## src/rtl/cache_pkg.sv

```systemverilog
// Shared definitions for the direct-mapped, write-through cache controller.
package cache_pkg;

    localparam int ADDR_W = 8;
    localparam int DATA_W = 8;
    localparam int IDX_W  = 3;
    localparam int TAG_W  = 5;
    localparam int LINES  = 8;

    typedef enum logic [2:0] {
        S_IDLE    = 3'd0,
        S_LOOKUP  = 3'd1,
        S_RD_DATA = 3'd2,
        S_MEM_RD  = 3'd3,
        S_FILL    = 3'd4,
        S_MEM_WR  = 3'd5
    } state_t;

endpackage

```

## src/rtl/cache_if.sv

```systemverilog
// CPU, main-memory, cache-data-memory and statistics signals of the controller.
interface cache_if;
    import cache_pkg::*;

    logic              cpu_req;
    logic              cpu_we;
    logic [ADDR_W-1:0] cpu_addr;
    logic [DATA_W-1:0] cpu_wdata;
    logic [DATA_W-1:0] cpu_rdata;
    logic              cpu_ready;
    logic              cpu_busy;

    logic              mem_req;
    logic              mem_we;
    logic [ADDR_W-1:0] mem_addr;
    logic [DATA_W-1:0] mem_wdata;
    logic [DATA_W-1:0] mem_rdata;
    logic              mem_ack;

    logic [IDX_W-1:0]  cm_addr;
    logic              cm_wr;
    logic              cm_rd;
    logic [DATA_W-1:0] cm_wdata;
    logic [DATA_W-1:0] cm_rdata;

    logic [7:0]        hit_cnt;
    logic [7:0]        miss_cnt;

    // Controller side
    modport slave (
        input  cpu_req, cpu_we, cpu_addr, cpu_wdata,
        output cpu_rdata, cpu_ready, cpu_busy,
        output mem_req, mem_we, mem_addr, mem_wdata,
        input  mem_rdata, mem_ack,
        output cm_addr, cm_wr, cm_rd, cm_wdata,
        input  cm_rdata,
        output hit_cnt, miss_cnt
    );

    // CPU / memory environment side
    modport master (
        output cpu_req, cpu_we, cpu_addr, cpu_wdata,
        input  cpu_rdata, cpu_ready, cpu_busy,
        input  mem_req, mem_we, mem_addr, mem_wdata,
        output mem_rdata, mem_ack,
        input  cm_addr, cm_wr, cm_rd, cm_wdata,
        output cm_rdata,
        input  hit_cnt, miss_cnt
    );

endinterface

```

## src/rtl/cache_tag_array.sv

```systemverilog
// Tag and valid storage: one write port, combinational read by index.
// Only the valid bits are reset; they alone decide whether a line is resident.
module cache_tag_array
    import cache_pkg::*;
(
    input  logic             clk,
    input  logic             rst,
    input  logic [IDX_W-1:0] i_rd_idx,
    output logic             o_valid,
    output logic [TAG_W-1:0] o_tag,
    input  logic             i_we,
    input  logic [IDX_W-1:0] i_wr_idx,
    input  logic [TAG_W-1:0] i_wr_tag
);

    logic [LINES-1:0] r_valid;
    logic [TAG_W-1:0] r_tag [LINES];

    // Valid bits: cleared asynchronously, set when a line is filled
    always_ff @(posedge clk or posedge rst) begin
        if (rst) begin
            r_valid <= '0;
        end else if (i_we) begin
            r_valid[i_wr_idx] <= 1'b1;
        end
    end

    // Tag storage: written alongside the valid bit, never reset
    always_ff @(posedge clk) begin
        if (i_we) begin
            r_tag[i_wr_idx] <= i_wr_tag;
        end
    end

    assign o_valid = r_valid[i_rd_idx];
    assign o_tag   = r_tag[i_rd_idx];

endmodule

```

## src/rtl/cache_ctrl.sv

```systemverilog
// Direct-mapped 8x1-byte cache controller, write-through, no-write-allocate.
// Read hits complete two edges after acceptance via the registered cache RAM;
// misses fetch from main memory, refill the line and return the fetched byte.
module cache_ctrl
    import cache_pkg::*;
(
    input  logic  clk,
    input  logic  rst,
    cache_if.slave bus
);

    state_t            r_state;
    state_t            w_next;
    logic [ADDR_W-1:0] r_addr;
    logic              r_we;
    logic [DATA_W-1:0] r_wdata;
    logic [DATA_W-1:0] r_fill;
    logic [DATA_W-1:0] r_rdata;
    logic              r_ready;
    logic [7:0]        r_hit_cnt;
    logic [7:0]        r_miss_cnt;

    logic [IDX_W-1:0]  w_idx;
    logic [TAG_W-1:0]  w_tag;
    logic              w_valid;
    logic [TAG_W-1:0]  w_tag_rd;
    logic              w_hit;
    logic              w_tag_we;

    function automatic logic [7:0] sat_inc(input logic [7:0] v);
        return (v == 8'hFF) ? v : v + 8'd1;
    endfunction

    assign w_idx = r_addr[IDX_W-1:0];
    assign w_tag = r_addr[ADDR_W-1:IDX_W];
    assign w_hit = w_valid && (w_tag_rd == w_tag);

    cache_tag_array u_tags (
        .clk      (clk),
        .rst      (rst),
        .i_rd_idx (w_idx),
        .o_valid  (w_valid),
        .o_tag    (w_tag_rd),
        .i_we     (w_tag_we),
        .i_wr_idx (w_idx),
        .i_wr_tag (w_tag)
    );

    // State register
    always_ff @(posedge clk or posedge rst) begin
        if (rst) begin
            r_state <= S_IDLE;
        end else begin
            r_state <= w_next;
        end
    end

    // Next state and per-state strobes to main memory and cache RAM
    always_comb begin
        w_next         = r_state;
        w_tag_we       = 1'b0;
        bus.cm_addr    = w_idx;
        bus.cm_wr      = 1'b0;
        bus.cm_rd      = 1'b0;
        bus.cm_wdata   = '0;
        bus.mem_req    = 1'b0;
        bus.mem_we     = 1'b0;
        bus.mem_addr   = r_addr;
        bus.mem_wdata  = r_wdata;
        case (r_state)
            S_IDLE: begin
                if (bus.cpu_req) w_next = S_LOOKUP;
            end
            S_LOOKUP: begin
                if (r_we) begin
                    // Write-through: update the RAM only if the line is resident
                    if (w_hit) begin
                        bus.cm_wr    = 1'b1;
                        bus.cm_wdata = r_wdata;
                    end
                    w_next = S_MEM_WR;
                end else if (w_hit) begin
                    bus.cm_rd = 1'b1;
                    w_next    = S_RD_DATA;
                end else begin
                    w_next = S_MEM_RD;
                end
            end
            S_RD_DATA: begin
                w_next = S_IDLE;
            end
            S_MEM_RD: begin
                bus.mem_req = 1'b1;
                if (bus.mem_ack) begin
                    w_tag_we = 1'b1;
                    w_next   = S_FILL;
                end
            end
            S_FILL: begin
                bus.cm_wr    = 1'b1;
                bus.cm_wdata = r_fill;
                w_next       = S_IDLE;
            end
            S_MEM_WR: begin
                bus.mem_req = 1'b1;
                bus.mem_we  = 1'b1;
                if (bus.mem_ack) w_next = S_IDLE;
            end
            default: w_next = S_IDLE;
        endcase
    end

    // Read data, completion pulse and saturating hit/miss statistics
    always_ff @(posedge clk or posedge rst) begin
        if (rst) begin
            r_rdata    <= '0;
            r_ready    <= 1'b0;
            r_hit_cnt  <= '0;
            r_miss_cnt <= '0;
        end else begin
            r_ready <= 1'b0;
            case (r_state)
                S_LOOKUP: begin
                    if (w_hit) r_hit_cnt  <= sat_inc(r_hit_cnt);
                    else       r_miss_cnt <= sat_inc(r_miss_cnt);
                end
                S_RD_DATA: begin
                    r_rdata <= bus.cm_rdata;
                    r_ready <= 1'b1;
                end
                S_MEM_RD: begin
                    if (bus.mem_ack) r_rdata <= bus.mem_rdata;
                end
                S_FILL: begin
                    r_ready <= 1'b1;
                end
                S_MEM_WR: begin
                    if (bus.mem_ack) r_ready <= 1'b1;
                end
                default: ;
            endcase
        end
    end

    // Request capture in IDLE and fill byte capture on the memory acknowledge
    always_ff @(posedge clk) begin
        if (r_state == S_IDLE && bus.cpu_req) begin
            r_addr  <= bus.cpu_addr;
            r_we    <= bus.cpu_we;
            r_wdata <= bus.cpu_wdata;
        end
        if (r_state == S_MEM_RD && bus.mem_ack) begin
            r_fill <= bus.mem_rdata;
        end
    end

    assign bus.cpu_rdata = r_rdata;
    assign bus.cpu_ready = r_ready;
    assign bus.cpu_busy  = (r_state != S_IDLE);
    assign bus.hit_cnt   = r_hit_cnt;
    assign bus.miss_cnt  = r_miss_cnt;

endmodule

```

## src/flat_wrapper.sv

```systemverilog
// flat-port wrapper written by rule: the top's interface ports become plain ports
module cache_ctrl_flat import cache_pkg::*;
  (clk, rst, bus_cpu_req, bus_cpu_we, bus_cpu_addr, bus_cpu_wdata, bus_cpu_rdata, bus_cpu_ready, bus_cpu_busy, bus_mem_req, bus_mem_we, bus_mem_addr, bus_mem_wdata, bus_mem_rdata, bus_mem_ack, bus_cm_addr, bus_cm_wr, bus_cm_rd, bus_cm_wdata, bus_cm_rdata, bus_hit_cnt, bus_miss_cnt);
  cache_if bus_i ();
  input  logic clk;
  input  logic rst;
  input wire logic [$bits(bus_i.cpu_req)-1:0] bus_cpu_req;
  input wire logic [$bits(bus_i.cpu_we)-1:0] bus_cpu_we;
  input wire logic [$bits(bus_i.cpu_addr)-1:0] bus_cpu_addr;
  input wire logic [$bits(bus_i.cpu_wdata)-1:0] bus_cpu_wdata;
  output wire logic [$bits(bus_i.cpu_rdata)-1:0] bus_cpu_rdata;
  output wire logic [$bits(bus_i.cpu_ready)-1:0] bus_cpu_ready;
  output wire logic [$bits(bus_i.cpu_busy)-1:0] bus_cpu_busy;
  output wire logic [$bits(bus_i.mem_req)-1:0] bus_mem_req;
  output wire logic [$bits(bus_i.mem_we)-1:0] bus_mem_we;
  output wire logic [$bits(bus_i.mem_addr)-1:0] bus_mem_addr;
  output wire logic [$bits(bus_i.mem_wdata)-1:0] bus_mem_wdata;
  input wire logic [$bits(bus_i.mem_rdata)-1:0] bus_mem_rdata;
  input wire logic [$bits(bus_i.mem_ack)-1:0] bus_mem_ack;
  output wire logic [$bits(bus_i.cm_addr)-1:0] bus_cm_addr;
  output wire logic [$bits(bus_i.cm_wr)-1:0] bus_cm_wr;
  output wire logic [$bits(bus_i.cm_rd)-1:0] bus_cm_rd;
  output wire logic [$bits(bus_i.cm_wdata)-1:0] bus_cm_wdata;
  input wire logic [$bits(bus_i.cm_rdata)-1:0] bus_cm_rdata;
  output wire logic [$bits(bus_i.hit_cnt)-1:0] bus_hit_cnt;
  output wire logic [$bits(bus_i.miss_cnt)-1:0] bus_miss_cnt;
  assign bus_i.cpu_req = bus_cpu_req;
  assign bus_i.cpu_we = bus_cpu_we;
  assign bus_i.cpu_addr = bus_cpu_addr;
  assign bus_i.cpu_wdata = bus_cpu_wdata;
  assign bus_cpu_rdata = bus_i.cpu_rdata;
  assign bus_cpu_ready = bus_i.cpu_ready;
  assign bus_cpu_busy = bus_i.cpu_busy;
  assign bus_mem_req = bus_i.mem_req;
  assign bus_mem_we = bus_i.mem_we;
  assign bus_mem_addr = bus_i.mem_addr;
  assign bus_mem_wdata = bus_i.mem_wdata;
  assign bus_i.mem_rdata = bus_mem_rdata;
  assign bus_i.mem_ack = bus_mem_ack;
  assign bus_cm_addr = bus_i.cm_addr;
  assign bus_cm_wr = bus_i.cm_wr;
  assign bus_cm_rd = bus_i.cm_rd;
  assign bus_cm_wdata = bus_i.cm_wdata;
  assign bus_i.cm_rdata = bus_cm_rdata;
  assign bus_hit_cnt = bus_i.hit_cnt;
  assign bus_miss_cnt = bus_i.miss_cnt;
  cache_ctrl u_core (.clk(clk), .rst(rst), .bus(bus_i));
endmodule
```

## config.mk

```make
export PLATFORM = ihp-sg13g2
export DESIGN_NAME = cache_ctrl_flat
export DESIGN_NICKNAME = d
export VERILOG_FILES = /design/src/rtl/cache_pkg.sv /design/src/rtl/cache_if.sv /design/src/rtl/cache_tag_array.sv /design/src/rtl/cache_ctrl.sv /design/src/flat_wrapper.sv
export SDC_FILE = /design/constraint.sdc
export NUM_CORES = 1
export LEC_CHECK = 0
export ABC_AREA = 1
export BUFFER_PORTS_ARGS = -buffer_cell sg13g2_buf_1
export CAP_MARGIN = 30
export CORE_MARGIN = 25
export CORE_UTILIZATION = 25
export DETAILED_ROUTE_END_ITERATION = 6
export GPL_ROUTABILITY_DRIVEN = 0
export SETUP_SLACK_MARGIN = 0.02
export SYNTH_ARGS = -nofsm -noshare
export SYNTH_HDL_FRONTEND = slang
export SYNTH_SLANG_ARGS = --single-unit
```

## constraint.sdc

```tcl
create_clock -name clk -period 1.63 [get_ports clk]
set_clock_uncertainty 0.05 [all_clocks]
set_input_delay 0.0815 -clock clk [delete_from_list [all_inputs] [get_ports clk]]
set_output_delay 0.0815 -clock clk [all_outputs]
set_load 0.1 [all_outputs]
```

# Word level (Yosys, flattened, before mapping)
# Memory sizes are Yosys's and may differ from the RTL's. A register that Yosys moved wholly into a read port is not among the register bits.
# Index checks and enable logic that the tools add are counted.
dict set report word_totals {
  ff_bits 61
  mem_bits_rw 40
  inputBits 37
  out_inout_bits 57
  mem_count 1
}
# name words width rd rd_ports_with_merged_regs write_ports line
set mem_list {}
lappend mem_list {u_core.u_tags.r_tag 8 5 1 1 1 cache_tag_array.sv:17} ;# logic [TAG_W-1:0] r_tag [LINES];
dict set report classes {
  addsub 2
  order_cmp 2
  eq_ne 11
  mux 28
  n_bitwise 4
  reduce_logical 13
}
# cell count
set op_table {}
lappend op_table {{8-bit case mux with 2 select lines} 2}
lappend op_table {{8-bit two-way mux} 3}
lappend op_table {{8-bit by 1-bit adder with 8-bit output, second input constant} 2}
lappend op_table {{8-bit == test, second input constant} 2}
lappend op_table {{3-bit two-way mux} 5}
lappend op_table {{1-bit two-way mux} 13}
lappend op_table {{3-bit case mux with 4 select lines} 1}
lappend op_table {{3-bit AND reduction} 3}
lappend op_table {{8-bit OR} 1}
lappend op_table {{3-bit by 2-bit == test with 1-bit output, second input constant} 2}
lappend op_table {{3-bit == test, second input constant} 2}
lappend op_table {{2-bit inequality test, second input constant} 3}
lappend op_table {{5-bit == test} 1}
lappend op_table {{1-bit logical AND} 4}
lappend op_table {{3-bit by 4-bit < comparator with 1-bit output, second input constant} 1}
lappend op_table {{1-bit case mux with 2 select lines} 2}
lappend op_table {{2-bit OR reduction} 2}
lappend op_table {{1-bit binary-select mux with 3-bit select} 1}
lappend op_table {{1-bit demux with 3-bit select} 1}
lappend op_table {{3-bit by 1-bit == test with 1-bit output, second input constant} 1}
lappend op_table {{3-bit by 1-bit greater-or-equal comparator with 1-bit output, second input constant} 1}
lappend op_table {{3-bit zero test} 1}
lappend op_table {{1-bit NOT} 3}
lappend op_table {{3-bit nonzero test} 1}
lappend op_table {{other kinds (2)} 2}

# Logic depth before layout (Yosys ltp)
# Gate-level depths: netlist of the first run.
dict set report depth {
  word_depth 6
  depth_mapped 16
}

# Modules after synthesis
# A second synthesis of the first run with hierarchy kept.
dict set report hier_totals {
  hier_cells 640
  area_unflattened_um2 9425.8
}
# mod instances cells_per_inst area_each_um2 seq_area_each_um2
set by_module_without_submodules {}
lappend by_module_without_submodules {cache_ctrl 1 325 4849.9 2596.4}
lappend by_module_without_submodules {cache_tag_array 1 315 4575.9 2351.5}

# Worst setup path after synthesis of the first run
# No wires, ideal clock.
dict set report synth_timing {
  path_type {reg2reg}
  from {register u_core.r_state[2]}
  to {register u_core.r_state[0]}
  setup_ns 0.126
  arrival_time_ns 2.172
  required_time_ns 1.454
  slack_ns -0.717
  stages_incl_launch_ff 7
  n_path_buf 0
  cell_sequence {dfrbpq_1 inv_1 nor3_1 nand2b_1 a21oi_1 and3_1 a21oi_1}
}
dict set report synth_between {
  elab_chain_cells 3
  word_cells_on_any_way 9
}
# item line
set synth_rtl {}
lappend synth_rtl {{start: declaration} cache_ctrl.sv:12} ;# state_t r_state;
lappend synth_rtl {{start signal: assignment} cache_ctrl.sv:54} ;# r_state <= w_next;
lappend synth_rtl {{3-bit == test, or another cell as far along} cache_ctrl.sv:70} ;# case (r_state)
lappend synth_rtl {{2-bit inequality test (no source line)} n/a}
lappend synth_rtl {{3-bit AND reduction (no source line)} n/a}
# Several ways; a longest one is shown, not always the timed one.
# A chain may end at the register's enable or synchronous reset.

==> reports/metrics.yaml, run 1 <==
cp-end-kind: "primary output"
cts_htree_levels: 4
synth_top_cells_by_area: "dfrbpq_1 54%, nand2_1 11%, o21ai_1 6.7%"
gr-total-overflow: 0
cp.required_ns: 1.50
ctsRootBufferMaster: "buf_8"
wl_metal2_um: 11670
start_util_pct: 25.32
yosys_register_bits: 104
rr_endpoint: "u_core.bus.hit_cnt[5]"
wl_per_cell_um: 24.18
hpwl_um: 15910
ys_warn_count: 1
track_usage_pct: 4.889
rsz0062_at_grt: "true"
setup_slack_ns: -0.2991
reg2reg_setup_slack_ns: -0.14
synthTopCellsByCount: "149 x nand2_1, 104 x dfrbpq_1, 70 x o21ai_1, 42 x inv_1, 39 x nand2b_1"
avgSynthCellArea_um2: 15.76
grt_pass1_vias: 4814
firstDrtPassIters: 4
viasPerCell: 5.160
clock.fmax_ghz: 0.5184
dp.cells: 775
synth_top_area_share_pct: 53.96
fin_util_pct: 34.21
cpPeakStageDelay_ns: 0.20
route.metal4.wl_um: 563
critPathBufInv: 6
fillCellCount: 2440
arrival_ns: 1.80
finalPower_w: 0.01227
io_pins: 94
vias: 4520
syn2layout_area_growth_pct: 35.13
cp_slowest_cell: "dfrbpq_2"
crit_type: "reg2out"
post-route-period-util_pct: 118.3
status: "complete, but fails checks"
path_clk_slew_ns: 0.03
p_leak_nw: 1605
cp_cell_sequence: "buf_8 -> inv_8 -> buf_8 -> nand2b_1 -> nand3_1 -> nand3_1 -> buf_1 -> nand3_1 -> nand2_2 -> nand2_2 -> nor2_2 -> nand2_2 -> nor2_2 -> buf_8 -> nand2_2 -> o21ai_1 -> buf_8"
clock-sinks: 104
final_cells: 876
num_rows: 51
maxCapViolCount: 0
syn_inst: 599
setup_violations: 27
dpl_cell_area_um2: 10920
wl_metal3_um: 8945
ys_seq_area_share_pct: 53.96
cts_tree: "built"
antenna_found_initial: 0
synth_top_area_cell: "dfrbpq_1"
cts_max_path_buffers: 2
final_hold_viol_count: 0
tap_cells: 0
first_iter_violations: 199
dpl_worst_slack_ns: -0.04238
reg2reg_depth: 19
layout-drive-gt1-share_pct: 13.24
die_x_um: 244.3
core_um2: 37290
grt_max_degree: 17
violations: "max-fanout violations, negative setup slack"
ys.flop_type: "dfrbpq_1"
p_per_area_nw_per_um2: 961.8
syn-cell-area_um2: 9442
cpLargestDelayFamily: "simple AND/OR/NAND/NOR gates"
ir_drop_uv: 11920
io_buffers: 93
die_h_um: 244.3
routed_wl_um: 21180
yosys.cell_types.count: 29
antennaDiodeCount: 0
synth_most_common_cell: "nand2_1"
clkLatencyLatePin_ns: 0.30
num-nets-final: 900
die_area_um2: 59700
grt_pass1_wl_um: 32950
cts_buffers: 17
stdcell_area_um2: 12760
startpoint_type: "flip-flop"
drv_fanout: 1
finalCriticalPeriod_ns: 1.929
post-route-drc-count: 0
slew-limit-headroom_pct: 81.54
drtAntennaViolNets: 0
tightestPinTransition_ns: 0.4628
path_max_fanout: 8
hold_path.class: "in2async"
slew_violations: 0
-- worst max path at each step --
stage	startpoint	endpoint	slack, ns	cells after the start
after floorplan	u_core.bus.mem_addr[0]	bus_cm_wr	-0.28	11
after global placement	flip-flop	bus_cm_wr	-0.01	15
after detailed placement	flip-flop	bus_cm_wdata[0]	-0.04	16
after CTS	flip-flop	bus_cm_wdata[0]	-0.30	17
after global routing	flip-flop	bus_cm_wr	-0.47	16
final	flip-flop	bus_cm_wdata[0]	-0.30	17
-- timing repair --
| item | CTS | global route |
|---|---|---|
| setup endpoints to repair | 19 | 37 |
| endpoints found under the hold margin | 39 | 0 |
| hold buffers | 35 | 0 |
| resized for setup | 11 | 23 |
| pin swaps | 9 | 13 |
| setup buffers | 40 | 15 |
-- flip-flops by register name, indices dropped and copies added, names as in the netlist, 8 cells and up, named ones only --
name                   cells
u_core.bus.miss_cnt        8
u_core.bus.cpu_rdata       8
u_core.bus.hit_cnt         8
u_core.r_fill              8
u_core.bus.mem_addr        8
u_core.bus.mem_wdata       8
u_core.u_tags.r_valid      8
u_core.u_tags.r_tag       40
-- logic make-up after synthesis --
logic type                synth area share, %
xor gates and xnor gates                2.152
AOI/OAI and AO/OA                       9.032
and+or+nand+nor                         25.90
buffers and inverters                   7.341
DFF                                     53.96
muxes                                   1.537
other                                 0.07686
-- final cells by class --
class	count	area [um^2]	area share, %
Sequential cell	104	5115	40.09
Clock buffer	24	800.2	6.271
Inverter	46	292.1	2.290
Timing Repair Buffer	211	2235	17.52
Clock inverter	8	43.55	0.3413
Tie cell	68	493.5	3.868
Multi-Input combinational cell	415	3779	29.62
-- cells in the final DEF, fill, tap and decap left out, types with 6 or more instances in the layout --
| cell type | synthesis | layout |
|---|---|---|
| nand2b_1 | 39 | 39 |
| nand3_1 | 38 | 38 |
| buf_1 | 17 | 145 |
| nand4_1 | 8 | 8 |
| buf_8 | 4 | 21 |
| mux2_1 | 8 | 8 |
| nor2_1 | 34 | 30 |
| nor2_2 | 3 | 7 |
| a21oi_1 | 24 | 23 |
| dlygate4sd3_1 | 0 | 35 |
| tiehi | 1 | 68 |
| nand2_1 | 149 | 134 |
| dfrbpq_1 | 104 | 93 |
| dfrbpq_2 | 0 | 11 |
| buf_16 | 2 | 16 |
| buf_2 | 6 | 13 |
| nand2_2 | 5 | 20 |
| o21ai_1 | 70 | 70 |
| inv_1 | 42 | 47 |
| xnor2_1 | 8 | 8 |
| xor2_1 | 6 | 6 |
| nor3_2 | 1 | 9 |
-- through the flow --
stage,hold slack [ns],setup TNS [ns]
floorplan,0.1309,-0.7626
global placement,0.2090,-0.01806
detailed placement,0.2109,-0.2115
CTS,0.01353,-4.781
global route,0.02092,-8.942
finish,0.03400,-5.070
-- power by group --
part,internal [W],switching (W)
clock,0.00153,0.000784
combinational,0.00146,0.00323
sequential,0.00481,0.000450
total,0.00781,0.00446
-- layer usage --
metal   vias up  global-route usage (%)  part of all wire (%)
Metal1     2491                       -                     -
Metal2     1944                   12.32                    55
Metal4        0                  0.1911                   2.7
Metal5        -                       0                     0
Metal3       85                   7.564                    42
No activity file was read; power rests on OpenSTA's default activity.
==> run 2, diff against run 1 <==
--- a/config.mk
+++ b/config.mk
@@ -8,10 +8,13 @@
 export ABC_AREA = 1
 export BUFFER_PORTS_ARGS = -buffer_cell sg13g2_buf_1
 export CAP_MARGIN = 30
+export CELL_PAD_IN_SITES_DETAIL_PLACEMENT = 1
+export CELL_PAD_IN_SITES_GLOBAL_PLACEMENT = 2
 export CORE_MARGIN = 25
 export CORE_UTILIZATION = 25
 export DETAILED_ROUTE_END_ITERATION = 6
 export GPL_ROUTABILITY_DRIVEN = 0
+export PLACE_DENSITY_LB_ADDON = 0.1
 export SETUP_SLACK_MARGIN = 0.02
 export SYNTH_ARGS = -nofsm -noshare
 export SYNTH_HDL_FRONTEND = slang
==> run 2 against run 1 <==
Effect of this change: the run still ends with max-fanout violations, negative setup slack unresolved; via count down 1.8%; non-clock buffer count is 4 lower; fmax rose by 2.6%; sequential share of layout area hardly changed; power is 0.27% higher; utilization about the same; count of clock-buffer cells in the layout is the same; sequential power barely moved; global-route usage rose by 0.45 points; clock power about the same; cell count shrank 0.46%; critical endpoint is now bus_cm_wdata[7].
==> reports/metrics.yaml, run 2 (synthesized netlist as in run 1, its figures left out) <==
path_max_fanout: 8
cp_cell_sequence: "buf_8 -> buf_16 -> nand2_1 -> nand3_1 -> nand3_1 -> nand2_1 -> nand2_2 -> nand2_1 -> nand2_2 -> nor2_2 -> nand2_2 -> nor2_2 -> buf_8 -> nand2_2 -> o21ai_1 -> buf_8"
cpLargestDelayFamily: "simple AND/OR/NAND/NOR gates"
fin_util_pct: 34.24
core_um2: 37290
viasPerCell: 5.088
drv_fanout: 1
syn2layout_area_growth_pct: 35.24
slew_violations: 0
path_clk_slew_ns: 0.03
cp.required_ns: 1.50
gr-total-overflow: 0
startpoint_type: "flip-flop"
cts_buffers: 17
wl_per_cell_um: 26.58
regMostFlops: "u_core.u_tags.r_tag"
tightestPinTransition_ns: 0.4621
swShare_pct: 36.53
layout_commonest_cell: "buf_1"
maxCapViolCount: 0
hpwl_um: 18220
clockPowerShare_pct: 19.1
firstDrtPassIters: 4
hold_path.class: "in2async"
cp_common_cell: "nand2_2"
io_pins: 94
rsz0062_at_grt: "true"
setup_violations: 10
tap_cells: 0
clkLatencyLatePin_ns: 0.30
grt_pass1_wl_um: 35630
clock-sinks: 104
ctsRootBufferMaster: "buf_8"
violations: "max-fanout violations, negative setup slack"
dpl_worst_slack_ns: -0.05604
reg2reg_depth: 18
grt_max_degree: 17
p_leak_nw: 1541
crit_type: "reg2out"
power_switching_w: 0.004495
start_util_pct: 25.32
largest_reg_flops: 40
finalCriticalPeriod_ns: 1.880
final_hold_viol_count: 0
antennaDiodeCount: 0
rr_endpoint: "u_core.bus.hit_cnt[1]"
ir_drop_uv: 15020
grt_pass1_vias: 5097
antenna_found_initial: 0
die_x_um: 244.3
io_buffers: 93
layout-drive-gt1-share_pct: 12.73
die_area_um2: 59700
stdcell_area_um2: 12770
p_seq_share_pct: 42.6
die_h_um: 244.3
clock.fmax_ghz: 0.5320
setup_slack_ns: -0.2496
cpPeakStageDelay_ns: 0.19
cp_slowest_cell: "dfrbpq_2"
cts_max_path_buffers: 2
slew-limit-headroom_pct: 81.57
cts_htree_levels: 4
critPathBufInv: 4
p_per_area_nw_per_um2: 963.6
post-route-period-util_pct: 115.3
first_iter_violations: 127
arrival_ns: 1.75
num_rows: 51
drtAntennaViolNets: 0
power.internal_w: 0.007808
status: "complete, but fails checks"
track_usage_pct: 5.342
num-nets-final: 896
routed_wl_um: 23180
layout_common_cells: "147 x buf_1, 134 x nand2_1, 94 x dfrbpq_1, 70 x o21ai_1, 68 x tiehi"
reg2reg_setup_slack_ns: 0.02
setup_tns_ns: -2.224
power.share.combinational_pct: 38.2
cp-end-kind: "primary output"
dpl_cell_area_um2: 10990
cts_tree: "built"
vias: 4437
post-route-drc-count: 0
==> run 2: cell types whose count changed in the layout (fill, tap and decap cells not counted) <==
cell      before  now
dfrbpq_1      93   94
dfrbpq_2      11   10
buf_4          5    6
buf_2         13    5
a21oi_1       23   21
buf_16        16   17
a21oi_2        1    3
buf_1        145  147
==> run 2: stage by stage <==
| step | hold WS, ns | power, W | instances |
|---|---|---|---|
| global placement | 0.2116 | 0.009704 | 781 |
| floorplan | 0.1309 | 0.008622 | 666 |
| finish | 0.1877 | 0.01230 | 872 |
| global route | 0.2024 | 0.01304 | 872 |
| detailed placement | 0.2187 | 0.009734 | 781 |
| CTS | 0.1814 | 0.01245 | 876 |
==> run 2: final cells by class <==
class	count	area [um^2]
Fill cell	2698	24520
Inverter	46	292.1
Clock inverter	8	43.55
Sequential cell	104	5113
Timing Repair Buffer	207	2237
Tie cell	68	493.5
Clock buffer	24	800.2
Multi-Input combinational cell	415	3790
==> run 2: power by group through the flow <==
| stage | Combinational, W | Clock, W | Sequential, W |
|---|---|---|---|
| 2_1_floorplan | 0.00231 | 0 | 0.00631 |
| 3_3_place_gp | 0.00442 | 0 | 0.00529 |
| 3_5_place_dp | 0.00443 | 0 | 0.00530 |
| 4_1_cts | 0.00474 | 0.00244 | 0.00527 |
| 5_1_grt | 0.00516 | 0.00252 | 0.00535 |
| 6_report | 0.00471 | 0.00235 | 0.00525 |
==> run 2: worst max path at each step <==
| stage | from | slack, ns | cells past startpoint | end |
|---|---|---|---|---|
| global route | flip-flop | -0.43 | 16 | bus_cm_wdata[7] |
| finish | flip-flop | -0.25 | 16 | bus_cm_wdata[7] |
| floorplan | u_core.bus.mem_addr[0] | -0.28 | 11 | bus_cm_wr |
| detailed placement | flip-flop | -0.06 | 15 | bus_cm_wdata[2] |
| global placement | flip-flop | -0.01 | 15 | u_core.bus.miss_cnt[3] |
| CTS | flip-flop | -0.28 | 16 | bus_cm_wdata[7] |
==> run 2: timing repair <==
action,4_1_cts,5_1_grt
pin swaps,12,20
setup buffers,28,8
endpoints found under the setup margin,18,34
resized for setup,16,15
hold endpoints to repair,38,0
hold buffers,35,0
==> run 2: worst min-delay path, delay by kind of cell <==
family                 cells  cell delay, ns
buffers and inverters      3            0.33
==> run 2: per-layer routing <==
| metal | up-vias | routed length (um) | share of wire (%) | track usage (%) |
|---|---|---|---|---|
| Metal5 | - | 0 | 0 | 0 |
| Metal2 | 1944 | 12300 | 53 | 12.61 |
| Metal4 | 0 | 91 | 0.39 | 0.04409 |
| Metal1 | 2476 | - | - | - |
| Metal3 | 17 | 10790 | 47 | 9.067 |
==> run 3, diff against run 2 <==
==> constraint.sdc (replaced) <==
create_clock -name clk -period 1.63 [get_ports clk]
set_clock_uncertainty 0.05 [all_clocks]
set_input_delay 0.2445 -clock clk [delete_from_list [all_inputs] [get_ports clk]]
set_output_delay 0.2445 -clock clk [all_outputs]
set_load 0.1 [all_outputs]
==> run 3 against run 2 <==
Effect of this change: the run still ends with max-fanout violations, negative setup slack unresolved; via count up 0.11%; critical path depth up 2; clock power about the same; largest power group unchanged; fmax down 13%; count of clock-buffer cells in the layout down 1; register-to-register slack worse by 0.21 ns; critical path type unchanged; combinational power up 2%; cell count up 0.23%.
==> reports/metrics.yaml, run 3 (synthesized netlist as in run 1, its figures left out) <==
status: "complete, but fails checks"
violations: "max-fanout violations, negative setup slack"
cp-end-kind: "primary output"
firstDrtPassIters: 4
hold_buffers: 0
crit_type: "reg2out"
cp.required_ns: 1.34
tightestPinTransition_ns: 0.4604
viasPerCell: 5.082
post-route-drc-count: 0
drtAntennaViolNets: 0
track_usage_pct: 5.459
routed_wl_um: 23210
layout_commonest_cell: "buf_1"
hpwl_um: 18580
hold_path.class: "in2reg"
cts_buffers: 17
regMostFlops: "u_core.u_tags.r_tag"
finalCriticalPeriod_ns: 2.168
setup_slack_ns: -0.5380
tap_cells: 0
post-route-period-util_pct: 133.0
vias: 4442
maxCapViolCount: 0
antennaDiodeCount: 0
path_max_fanout: 8
cts_htree_levels: 4
p_per_area_nw_per_um2: 999.0
hold_path_startpoint: "bus_cpu_addr[6]"
clkLatencyLatePin_ns: 0.30
gr-total-overflow: 0
ir_drop_uv: 10640
fillCellCount: 2744
clock-sinks: 104
syn2layout_area_growth_pct: 31.05
antenna_found_initial: 0
grt_pass1_vias: 5184
stdcell_area_um2: 12370
ctsRootBufferMaster: "buf_8"
first_iter_violations: 166
core_um2: 37290
setup_violations: 25
grt_pass1_wl_um: 36500
cts_max_path_buffers: 2
dpl_cell_area_um2: 11210
die_area_um2: 59700
grt_max_degree: 17
reg2reg_depth: 20
reg2reg_setup_slack_ns: -0.19
arrival_ns: 1.87
die_x_um: 244.3
rsz0062_at_grt: "true"
setup_tns_ns: -7.644
wl_per_cell_um: 26.55
io_pins: 94
num-nets-final: 899
startpoint_type: "flip-flop"
cts_tree: "built"
start_util_pct: 25.32
layout_common_cells: "178 x buf_1, 138 x nand2_1, 94 x dfrbpq_1, 70 x o21ai_1, 68 x tiehi"
route.metal4.wl_um: 23
num_rows: 51
largest_reg_flops: 40
path_clk_slew_ns: 0.03
wl_metal3_um: 10450
slew_violations: 0
wl_metal2_um: 12730
rr_endpoint: "u_core.bus.hit_cnt[5]"
drv_fanout: 1
p_leak_nw: 1546
layout-drive-gt1-share_pct: 12.59
ff_latch_area_um2: 5113
final_hold_viol_count: 0
holdPathStages: 3
finalPower_w: 0.01236
io_buffers: 93
multiInputGateArea_um2: 3761
hold-path-endpoint: "u_core.bus.mem_addr[6]"
clock.fmax_ghz: 0.4612
die_h_um: 244.3
slew-limit-headroom_pct: 81.64
run 3: cell count changes in the layout (fill, tap and decap cells not counted):
cell / before / now
buf_16: 17 / 16
buf_4: 6 / 7
nand2_1: 134 / 138
nor2_1: 30 / 31
dlygate4sd3_1: 35 / 0
a21oi_1: 21 / 23
nand2_2: 20 / 16
nor2_2: 7 / 6
buf_2: 5 / 14
buf_8: 21 / 18
buf_1: 147 / 178
a21oi_2: 3 / 1
run 3: worst max-delay path by stage:
stage	cells after the start	slack [ns]	endpoint
2_1_floorplan	11	-0.44	bus_cm_wr
3_3_place_gp	16	-0.26	bus_cm_wdata[5]
5_1_grt	18	-0.70	bus_cm_wdata[4]
6_report	18	-0.54	bus_cm_wdata[1]
4_1_cts	17	-0.47	bus_cm_wdata[1]
3_5_place_dp	16	-0.25	bus_cm_wdata[1]
run 3: critical path, cell delays in order, from the launching register on:
cell,delay [ns]
dfrbpq_2,0.20
buf_8,0.09
inv_8,0.03
buf_8,0.07
nand2b_1,0.04
nand3_1,0.07
nand3_1,0.09
buf_1,0.10
nand3_1,0.11
nand2_2,0.05
nand2_2,0.05
nor2_2,0.07
buf_1,0.09
nand2_2,0.06
nor2_2,0.08
buf_8,0.10
nand2_2,0.04
o21ai_1,0.08
buf_8,0.16
run 3: layout make-up:
| cell class | instances | area share, % |
|---|---|---|
| tie cells | 68 | 3.988 |
| flip-flops and latches | 104 | 41.32 |
| repair buffers | 210 | 15.18 |
| clock buffers | 23 | 6.408 |
| clock inverters | 8 | 0.3519 |
| multi-input cells | 415 | 30.40 |
| inverters | 46 | 2.361 |
run 3: stage by stage:
step | hold WS (ns) | std cells | util, % | setup WS (ns)
after floorplan | 0.2131 | 666 | - | -0.4448
after global placement | 0.2253 | 812 | 30.05 | -0.2584
after detailed placement | 0.2268 | 812 | 30.05 | -0.2465
after CTS | 0.04655 | 887 | 33.33 | -0.4744
after global routing | 0.05556 | 874 | 33.18 | -0.7014
final | 0.07044 | 874 | 33.18 | -0.5380
run 3: timing repair:
item,CTS,global route
setup buffers,46,8
resized for setup,11,12
pin swaps,13,8
setup endpoints to repair,17,27
run 3: routing by layer:
layer | GRT usage [%] | share of wire [%]
Metal2 | 13.35 | 55
Metal3 | 8.940 | 45
Metal4 | 0 | 0.099
Metal5 | 0 | 0
run 3: power breakdown:
group	switching, W	total, W	internal, W
combinational	0.00330	0.00480	0.00150
clock	0.000798	0.00233	0.00153
sequential	0.000424	0.00523	0.00481
